**config.mk**
```make
export PLATFORM = asap7
export DESIGN_NAME = brr_block_sequencer
export DESIGN_NICKNAME = d
export VERILOG_FILES = /design/src/rtl/brr_pkg.sv /design/src/rtl/brr_nibble_scale.sv /design/src/rtl/brr_block_sequencer.sv
export SDC_FILE = /design/constraint.sdc
export NUM_CORES = 1
export LEC_CHECK = 0
export ABC_CLOCK_PERIOD_IN_PS = 620
export BUFFER_PORTS_ARGS = -buffer_cell BUFx3_ASAP7_75t_R
export CORE_MARGIN = 1
export CORE_UTILIZATION = 61
export CORNER = BC
export CTS_BUF_LIST = BUFx4_ASAP7_75t_R BUFx8_ASAP7_75t_R BUFx16f_ASAP7_75t_R
export DETAILED_ROUTE_END_ITERATION = 8
export GPL_TIMING_DRIVEN = 0
export PLACE_DENSITY_LB_ADDON = 0.12
export SKIP_CTS_REPAIR_TIMING = 1
export SLEW_MARGIN = 20
export SYNTH_ARGS = -nofsm -noshare
export SYNTH_HDL_FRONTEND = slang
export SYNTH_SLANG_ARGS = --single-unit
```
**constraint.sdc**
```tcl
# times in ps, capacitances in fF
create_clock -name clock -period 620 [get_ports clock]
set_input_delay 62 -clock clock [delete_from_list [all_inputs] [get_ports clock]]
set_output_delay 62 -clock clock [all_outputs]
set_load 2 [all_outputs]
```
**src/rtl/brr_pkg.sv**
```systemverilog
// brr_pkg: shared state encoding, BRR header field positions and block geometry.
package brr_pkg;
   typedef enum logic [2:0] {
      S_IDLE,
      S_HDR_REQ,
      S_DATA_REQ,
      S_FILT,
      S_RESULT,
      S_EMIT
   } state_e;

   localparam int SHIFT_MSB = 7;
   localparam int SHIFT_LSB = 4;
   localparam int FILT_MSB  = 3;
   localparam int FILT_LSB  = 2;
   localparam int LOOP_BIT  = 1;
   localparam int END_BIT   = 0;

   localparam int BLOCK_BYTES       = 9;
   localparam int SAMPLES_PER_BLOCK = 2 * (BLOCK_BYTES - 1);

   localparam logic [15:0] SHIFT_CLAMP_VAL = 16'hF800;
endpackage

```
**src/rtl/brr_nibble_scale.sv**
```systemverilog
// brr_nibble_scale: sign-extends a BRR nibble and applies the header shift (halved), clamping shifts 13..15.
module brr_nibble_scale
   import brr_pkg::*;
(
   input  logic [3:0]  nibble,
   input  logic [3:0]  shift,
   output logic [15:0] scaled
);
   logic [15:0] shifted;

   always_comb begin
      shifted = {{12{nibble[3]}}, nibble} << shift;
      scaled  = (shift > 4'd12) ? (nibble[3] ? SHIFT_CLAMP_VAL : 16'h0000)
                                : {shifted[15], shifted[15:1]};
   end
endmodule

```
**src/rtl/brr_block_sequencer.sv**
```systemverilog
// brr_block_sequencer: fetches 9-byte BRR blocks, drives the shared prediction filter and streams samples.
// Define BRR_LOOP_EN to make end blocks with the loop flag jump to loop_addr instead of stopping.
module brr_block_sequencer
   import brr_pkg::*;
(
   input  logic        clock,
   input  logic        reset_n,
   input  logic        start,
   input  logic        stop,
   input  logic [15:0] start_addr,
   input  logic [15:0] loop_addr,
   output logic        mem_req,
   output logic [15:0] mem_addr,
   input  logic        mem_ack,
   input  logic [7:0]  mem_data,
   output logic [1:0]  filt_type,
   output logic [15:0] filt_s0,
   output logic [15:0] filt_s1,
   output logic [15:0] filt_s2,
   input  logic [15:0] filt_result,
   output logic        out_valid,
   output logic [15:0] out_sample,
   input  logic        out_ready,
   output logic        busy,
   output logic        done,
   output logic        loop_hit
);
   state_e      state_q, state_d;
   logic [15:0] addr_q, addr_d;
   logic [7:0]  hdr_q, hdr_d;
   logic [3:0]  lo_q, lo_d;
   logic [3:0]  cnt_q, cnt_d;
   logic [15:0] h1_q, h1_d, h2_q, h2_d;
   logic        mem_req_q, mem_req_d;
   logic [1:0]  filt_type_q, filt_type_d;
   logic [15:0] filt_s0_q, filt_s0_d, filt_s1_q, filt_s1_d, filt_s2_q, filt_s2_d;
   logic        out_valid_q, out_valid_d;
   logic [15:0] out_sample_q, out_sample_d;
   logic        busy_q, busy_d, done_q, done_d;
   logic [3:0]  nib;
   logic [15:0] scaled;

   // The high nibble is scaled straight off the bus during the ack; the low nibble comes from the saved byte.
   assign nib = (state_q == S_DATA_REQ) ? mem_data[7:4] : lo_q;

   brr_nibble_scale u_scale (
      .nibble (nib),
      .shift  (hdr_q[SHIFT_MSB:SHIFT_LSB]),
      .scaled (scaled)
   );

`ifdef BRR_LOOP_EN
   logic [15:0] loop_q, loop_d;
   logic        loop_hit_q, loop_hit_d;
   assign loop_hit = loop_hit_q;
`else
   logic unused_loop;
   assign unused_loop = ^{loop_addr, hdr_q[LOOP_BIT]};
   assign loop_hit    = 1'b0;
`endif

   always_comb begin
      state_d      = state_q;
      addr_d       = addr_q;
      hdr_d        = hdr_q;
      lo_d         = lo_q;
      cnt_d        = cnt_q;
      h1_d         = h1_q;
      h2_d         = h2_q;
      mem_req_d    = mem_req_q;
      filt_type_d  = filt_type_q;
      filt_s0_d    = filt_s0_q;
      filt_s1_d    = filt_s1_q;
      filt_s2_d    = filt_s2_q;
      out_valid_d  = out_valid_q;
      out_sample_d = out_sample_q;
      done_d       = 1'b0;
`ifdef BRR_LOOP_EN
      loop_d       = loop_q;
      loop_hit_d   = 1'b0;
`endif
      case (state_q)
         S_IDLE:
            if (start && !stop) begin
               addr_d  = start_addr;
               h1_d    = 16'h0000;
               h2_d    = 16'h0000;
               state_d = S_HDR_REQ;
`ifdef BRR_LOOP_EN
               loop_d  = loop_addr;
`endif
            end
         S_HDR_REQ:
            if (mem_req_q && mem_ack) begin
               hdr_d     = mem_data;
               addr_d    = addr_q + 16'd1;
               mem_req_d = 1'b0;
               cnt_d     = 4'd0;
               state_d   = S_DATA_REQ;
            end else begin
               mem_req_d = 1'b1;
            end
         S_DATA_REQ:
            if (mem_req_q && mem_ack) begin
               lo_d        = mem_data[3:0];
               addr_d      = addr_q + 16'd1;
               mem_req_d   = 1'b0;
               filt_type_d = hdr_q[FILT_MSB:FILT_LSB];
               filt_s0_d   = scaled;
               filt_s1_d   = h1_q;
               filt_s2_d   = h2_q;
               state_d     = S_FILT;
            end else begin
               mem_req_d = 1'b1;
            end
         S_FILT:
            state_d = S_RESULT;
         S_RESULT: begin
            out_sample_d = filt_result;
            out_valid_d  = 1'b1;
            h2_d         = h1_q;
            h1_d         = filt_result;
            state_d      = S_EMIT;
         end
         S_EMIT:
            if (out_ready) begin
               out_valid_d = 1'b0;
               cnt_d       = cnt_q + 4'd1;
               if (!cnt_q[0]) begin
                  filt_s0_d = scaled;
                  filt_s1_d = h1_q;
                  filt_s2_d = h2_q;
                  state_d   = S_FILT;
               end else if (cnt_q != 4'(SAMPLES_PER_BLOCK - 1)) begin
                  state_d = S_DATA_REQ;
               end else if (!hdr_q[END_BIT]) begin
                  state_d = S_HDR_REQ;
`ifdef BRR_LOOP_EN
               end else if (hdr_q[LOOP_BIT]) begin
                  addr_d     = loop_q;
                  loop_hit_d = 1'b1;
                  state_d    = S_HDR_REQ;
`endif
               end else begin
                  done_d  = 1'b1;
                  state_d = S_IDLE;
               end
            end
         default:
            state_d = S_IDLE;
      endcase
      if (stop) begin
         state_d     = S_IDLE;
         mem_req_d   = 1'b0;
         out_valid_d = 1'b0;
         done_d      = 1'b0;
`ifdef BRR_LOOP_EN
         loop_hit_d  = 1'b0;
`endif
      end
      busy_d = (state_d != S_IDLE);
   end

   always_ff @(posedge clock or negedge reset_n) begin
      if (!reset_n) begin
         state_q      <= S_IDLE;
         addr_q       <= '0;
         hdr_q        <= '0;
         lo_q         <= '0;
         cnt_q        <= '0;
         h1_q         <= '0;
         h2_q         <= '0;
         mem_req_q    <= 1'b0;
         filt_type_q  <= '0;
         filt_s0_q    <= '0;
         filt_s1_q    <= '0;
         filt_s2_q    <= '0;
         out_valid_q  <= 1'b0;
         out_sample_q <= '0;
         busy_q       <= 1'b0;
         done_q       <= 1'b0;
`ifdef BRR_LOOP_EN
         loop_q       <= '0;
         loop_hit_q   <= 1'b0;
`endif
      end else begin
         state_q      <= state_d;
         addr_q       <= addr_d;
         hdr_q        <= hdr_d;
         lo_q         <= lo_d;
         cnt_q        <= cnt_d;
         h1_q         <= h1_d;
         h2_q         <= h2_d;
         mem_req_q    <= mem_req_d;
         filt_type_q  <= filt_type_d;
         filt_s0_q    <= filt_s0_d;
         filt_s1_q    <= filt_s1_d;
         filt_s2_q    <= filt_s2_d;
         out_valid_q  <= out_valid_d;
         out_sample_q <= out_sample_d;
         busy_q       <= busy_d;
         done_q       <= done_d;
`ifdef BRR_LOOP_EN
         loop_q       <= loop_d;
         loop_hit_q   <= loop_hit_d;
`endif
      end
   end

   assign mem_req    = mem_req_q;
   assign mem_addr   = addr_q;
   assign filt_type  = filt_type_q;
   assign filt_s0    = filt_s0_q;
   assign filt_s1    = filt_s1_q;
   assign filt_s2    = filt_s2_q;
   assign out_valid  = out_valid_q;
   assign out_sample = out_sample_q;
   assign busy       = busy_q;
   assign done       = done_q;
endmodule

```
Yosys cells after proc, flatten, opt, wreduce, memory -nomap -nowiden
Cells that the tools add are included.

Logic and storage cells: 97. Input bits: 62. Register bits: 137.

Muxes and demuxes: 45. Shifts and indexed selects: 1. Equality and inequality tests: 13. Magnitude comparators: 1. $add $sub $neg: 2. Reduce and logical (&&, ||, !) cells: 19.

Operators with widths (number): 16-bit 2-to-1 mux (14); 16-bit case mux with 2 select lines (6); 3-bit case mux with 6 select lines (1); 16-bit by 1-bit adder with 16-bit output, second input constant (1); 16-bit by 4-bit left shift with 16-bit output (1); 3-bit 2-to-1 mux (5); 1-bit 2-to-1 mux (12); 4-bit 2-to-1 mux (3); 2-bit nonzero test (5); 2-bit inequality test, second input constant (4); 4-bit case mux with 2 select lines (1); 2-bit AND reduction (4); 3-bit by 2-bit == test with 1-bit output, second input constant (2); 3-bit == test, second input constant (2); 3-bit AND reduction (2); 3-bit nonzero test (2); 4-bit by 1-bit adder with 4-bit output, second input constant (1); 4-bit > comparator, second input constant (1); 2-bit 2-to-1 mux (2); 2-bit by 1-bit inequality test with 1-bit output, second input constant (2); 4-bit inequality test, second input constant (1); 4-bit AND reduction (1); 3-bit by 1-bit == test with 1-bit output, second input constant (1); 3-bit logical NOT (1); other kinds (5) (6).

Depth between registers and ports, before layout
Depth after elaboration: 7. Gate-level depth with buffers: 9. Depth with buffers taken out: 5.

Modules after synthesis
A second synthesis with hierarchy kept.

Cell total of the unflattened synthesis: 720. Area, all modules: 109.335 um^2.

By module, submodules not included: brr_block_sequencer (times used 1, sequential area each 51.555 um^2, cells each 658, area an instance 103.518 um^2); brr_nibble_scale (times used 1, sequential area each 0.000 um^2, cells each 62, area an instance 5.817 um^2).

Least setup slack after synthesis
Ideal clock, no wire load.

Path kind: reg-to-reg. Start point: reg addr_q[0], in the netlist mem_addr[0]. End point: reg addr_q[15], in the netlist mem_addr[15]. Path buffers: 1. Cell stages (with the launch flop): 7. Arrival: 199.6 ps. Setup time: 15.3 ps. Period minus slack after synthesis: 214.9 ps. Path slack: 405.1 ps. Required time: 604.7 ps. Cell sequence: DFFASRHQNx1 OR4x2 OR5x1 BUFx3 OR3x1 OA211x2 AOI211x1.

Word-level cells in the longest chain between the ends: 3.

Ends and longest elaborated chain: start: declaration (RTL line brr_block_sequencer.sv:29) `logic [15:0] addr_q, addr_d;`; start signal: assignment (RTL line brr_block_sequencer.sv:188) `addr_q <= addr_d;`; 16-bit by 1-bit adder with 16-bit output (RTL line brr_block_sequencer.sv:96, brr_block_sequencer.sv:106); 16-bit 2-to-1 mux (RTL line brr_block_sequencer.sv:94, brr_block_sequencer.sv:104); 16-bit case mux with 2 select lines (RTL line brr_block_sequencer.sv:82) `case (state_q)`.

Every way passes these cells. The select of a mux whose other input is x is not followed. A chain may end at the register's enable or synchronous reset.

Worst setup path after layout
Start point: reg state_q[2]. End point: reg filt_s1_q[9], in the netlist filt_s1[9].

Word-level cells in the longest chain between the ends: 3. Elaborated cells between the ends (all ways): 8.

Ends and longest elaborated chain: start: declaration (RTL line brr_block_sequencer.sv:28) `state_e state_q, state_d;`; start signal: assignment (RTL line brr_block_sequencer.sv:187) `state_q <= state_d;`; 3-bit by 2-bit == test with 1-bit output or 3-bit == test (tied branches) (RTL line brr_block_sequencer.sv:82); 2-bit by 1-bit inequality test with 1-bit output (no source line), or another cell as far along; 4-bit AND reduction (no source line); end signal: assignment (RTL line brr_block_sequencer.sv:197) `filt_s1_q <= filt_s1_d;`; end: declaration (RTL line brr_block_sequencer.sv:36) `logic [15:0] filt_s0_q, filt_s0_d, filt_s1_q, filt_s1_d, filt_s2_q, filt_s2_d;`.

Several ways; a longest one is shown, not always the timed one.

==> results.md <==
- ANT cells: 0
- Count of port buffers added during placement: roughly 130
- Switching power of the nets: ~0.00045 W
- Most common cell after layout, fill and taps aside: BUFx3_ASAP7_75t_R
- Final min period: 247.8 ps
- Flops & latches, synth: ~140
- Unique cell type count in the Yosys netlist: 38
- DIE WIDTH: roughly 15 um
- Path type of the worst min-delay path: input port to asynchronous set/reset pin
- Highest layer used for signal routing: M5
- Ordered list of cells on the worst path: BUFx4f, INVx1, AND4x1, AOI21x1, BUFx3, BUFx4f, NAND2x1, OA21x2
- Critical path class: flip-flop to flip-flop
- Number of violations of the max-capacitance limit: 0
- Final weighted congestion of routability-driven global placement: between 0.6 and 0.7
- Vias per std cell: 6.974
- Maximum number of pins on one net before global-route repair: around 140
- Final-layout fill cell count: approximately 730
- Worst hold slack across all endpoints: approximately 2.5 ps
- Skew-Pair Late Insertion Delay: 78 ps
- Vert. Die Dim: between 10 and 15 um
- Buffer cell driving the clock tree root: BUFx4_ASAP7_75t_R
- Clock transition at the registers of the reported paths: 11 ps
- Arrival time of data at the critical path endpoint: around 310 ps
- Final core occ: 0.8015
- Total power divided by cell area: between 10,000 and 15,000 mW/mm^2
- Total number of placement rows: 47
- Overflow left after global routing: 0
- Wire length per cell after detailed routing: roughly 2 um
- Worst slew margin: 0.7291
- H-tree depth: 4
- Kind of start point of the critical path: flip-flop
- Sequential share of the synthesized area: 0.5079
- Gate power share: 0.344
- Number of DRC violations after detailed routing: 0
- Area enclosed by the die boundary: 220.6 um^2
- Fin. max-slew vios: 0
- Worst Skew: roughly 5.4 ps
- Unrepaired setup endpoints after global routing: no
- Fraction of power consumed by the clock network: 0.330
- Endpoint class of the critical path: flip-flop
- Leak Pwr: 67.47 nW
- Crit path required time: slightly below 700 ps
- Crit-path most repeated cell: BUFx4f_ASAP7_75t_R
- Num CTS Buffers: 17
- Post-Route WL: between 2000 and 2500 um
- Number of vias in the routed layout: just under 8,000
- # setup viols final: 0
- Iter 0 DRT Violations: roughly 230
- Sequential power share: 0.326
- Sw frac: 0.3403
- Highest clock rate: slightly above 4000 MHz
- CTS tree: done
- Area of the core: 162.4 um^2
- Setup tns final: 0 ps
- Outcome: completed
- Critical path's largest stage delay: ~44 ps
- Synthesized cell area: a little over 100 um^2
- Fraction of final layout cells with drive strength greater than 1: 0.3479
- Starting utilization of the core area: 0.6204
- Wire length of the first global-routing pass: 3511 um
- TritonRoute pass-1 iters: 4
- Fin nets: between 1,000 and 1,500
- Synth warn: 1
- Detail Route M4 WL: approximately 270 um
- Number of standard cells after synthesis: just under 700
- Tcrit/Tclk final: 0.3996
- Leading cell types in the layout, fill and taps excluded: BUFx3_ASAP7_75t_R (137), DFFASRHQNx1_ASAP7_75t_R (135), TIEHIx1_ASAP7_75t_R (135)
- Vias in the first global route: between 7,000 and 8,000
- Maximum root-to-sink buffer count: 2
- Area grow syn2layout: 29.19%
- Kind of cell adding the most delay to the critical path: buffers and inverters
- TritonCTS sink count: ~140
- Hold violation total from the final report: 0
- Buffer and inverter count on the worst path: 4
- I/O pin count: roughly 150
- Pint: about 0.0009 W
- Antenna-violating nets left: 0
- Gr usage total: 0.1213
- Transition time at the pin with the least slew margin: 86.69 ps
- Mean instance size in the synthesized netlist: approximately 0.15 um^2
- M3 Routed Length: around 1100 um
- Detailed placer's ending HPWL: 1572 um
- Sum of routed wire segments on M2: 720 um
- Biggest fanout along the worst timing path: 10
- Worst vdd rail ir drop: roughly 3.2 mV
- Slowest library cell on the worst path: DFFASRHQNx1_ASAP7_75t_R
## area by class of cell
cell class,instances,area [um^2],share of cell area
flip-flops and latches,135,51.18,0.3931
repair buffers,158,13.94,0.1071
clock inverters,13,1.356,0.01042
multi-input cells,376,40.40,0.3104
plain buffers,43,3.455,0.02655
inverters,129,5.642,0.04335
clock buffers,19,5.511,0.04234
tie cells,136,5.949,0.04570
well taps,94,2.741,0.02106
## Yosys cell counts
library cell	instances	area share
XNOR2x2_ASAP7_75t_R	1	0.0016
OR4x2_ASAP7_75t_R	2	0.0023
OA33x2_ASAP7_75t_R	1	0.0014
OA31x2_ASAP7_75t_R	2	0.0043
OR2x2_ASAP7_75t_R	6	0.0052
BUFx2_ASAP7_75t_R	31	0.022
AND2x2_ASAP7_75t_R	30	0.026
NOR3x1_ASAP7_75t_R	6	0.0095
OR4x1_ASAP7_75t_R	5	0.0051
DFFASRHQNx1_ASAP7_75t_R	135	0.51
NAND2x1_ASAP7_75t_R	49	0.043
OR3x4_ASAP7_75t_R	3	0.0039
AOI221x1_ASAP7_75t_R	3	0.0061
AND3x1_ASAP7_75t_R	10	0.0087
OAI22x1_ASAP7_75t_R	29	0.042
OR3x1_ASAP7_75t_R	15	0.013
AO21x1_ASAP7_75t_R	53	0.046
AND4x1_ASAP7_75t_R	14	0.014
AND5x1_ASAP7_75t_R	1	0.0012
OR5x1_ASAP7_75t_R	7	0.0081
OA22x2_ASAP7_75t_R	1	0.0014
OA211x2_ASAP7_75t_R	11	0.013
TIELOx1_ASAP7_75t_R	1	0.00043
INVx1_ASAP7_75t_R	129	0.056
OA221x2_ASAP7_75t_R	1	0.0023
OA21x2_ASAP7_75t_R	57	0.058
AOI21x1_ASAP7_75t_R	12	0.014
TIEHIx1_ASAP7_75t_R	1	0.00043
AOI22x1_ASAP7_75t_R	6	0.0087
AO211x2_ASAP7_75t_R	3	0.0069
AO221x1_ASAP7_75t_R	2	0.0029
BUFx3_ASAP7_75t_R	7	0.0061
BUFx4f_ASAP7_75t_R	5	0.0058
AO32x1_ASAP7_75t_R	4	0.0046
NOR2x1_ASAP7_75t_R	14	0.012
AOI211x1_ASAP7_75t_R	2	0.0035
OAI21x1_ASAP7_75t_R	7	0.0081
AO22x1_ASAP7_75t_R	19	0.025
## cells by family after synthesis
kind of cell,count (synthesis),synth area share
AOI/OAI and AO/OA,213,0.2474
buffers and inverters,172,0.09029
and+or+nand+nor,162,0.1519
DFF,135,0.5079
other,2,0.0008682
xor gates and xnor gates,1,0.001592
## routing by layer
layer  vias to the layer above  track usage
M7                           -            0
M6                           0            0
M5                           0      0.03687
M4                          84      0.03614
M3                         642       0.2529
M2                        4179       0.2682
M1                        2787            -
## final timing paths
| check | start | end | slack [ps] | depth (start not counted) |
|---|---|---|---|---|
| setup / recovery | state_q[2] | filt_s1[9] | 372 | 8 |
| hold / removal | reset_n | filt_s2[10] | 3 | 2 |
| setup reg to reg | state_q[2] | filt_s1[9] | 372 | 8 |
| hold reg to reg | h1_q[15] | h2_q[15] | 35 | 1 |
| max in group asynchronous | reset_n | mem_addr[11] | 508 | 4 |
| min in group clock | start_addr[15] | mem_addr[15] | 4 | 3 |
## worst register-to-register path: stages (launching register included)
cell and delay (ps):
DFFASRHQNx1_ASAP7_75t_R 44, BUFx4f_ASAP7_75t_R 22, INVx1_ASAP7_75t_R 23, AND4x1_ASAP7_75t_R 44
AOI21x1_ASAP7_75t_R 15, BUFx3_ASAP7_75t_R 24, BUFx4f_ASAP7_75t_R 25, NAND2x1_ASAP7_75t_R 17
OA21x2_ASAP7_75t_R 17
## per-stage QoR
step                setup slack (ps)  cells  power [W]  instance area, um^2
global placement               387.5   1044  0.0008831                120.8
floorplan                      405.1    819  0.0007362                106.6
global route                   366.1   1103   0.001369                130.2
finish                         372.2   1103   0.001333                130.2
CTS                            380.7   1076   0.001330                127.7
detailed placement             385.1   1044  0.0008896                120.8
## registers in the layout (all words and copies together) (netlist names), 4 cells and up
name,cells
mem_addr,16
lo_q,4
h2_q,16
filt_s1,16
out_sample,16
h1_q,16
filt_s2,16
cnt_q,4
hdr_q,7
filt_s0,15
## power groups by stage
stage	Combinational [W]	Sequential (W)	Clock, W
2_1_floorplan	0.000305	0.000432	0
3_3_place_gp	0.000445	0.000438	0
3_5_place_dp	0.000450	0.000440	0
4_1_cts	0.000453	0.000435	0.000442
5_1_grt	0.000477	0.000439	0.000453
6_report	0.000458	0.000435	0.000441
No activity file was read; power rests on OpenSTA's default activity.
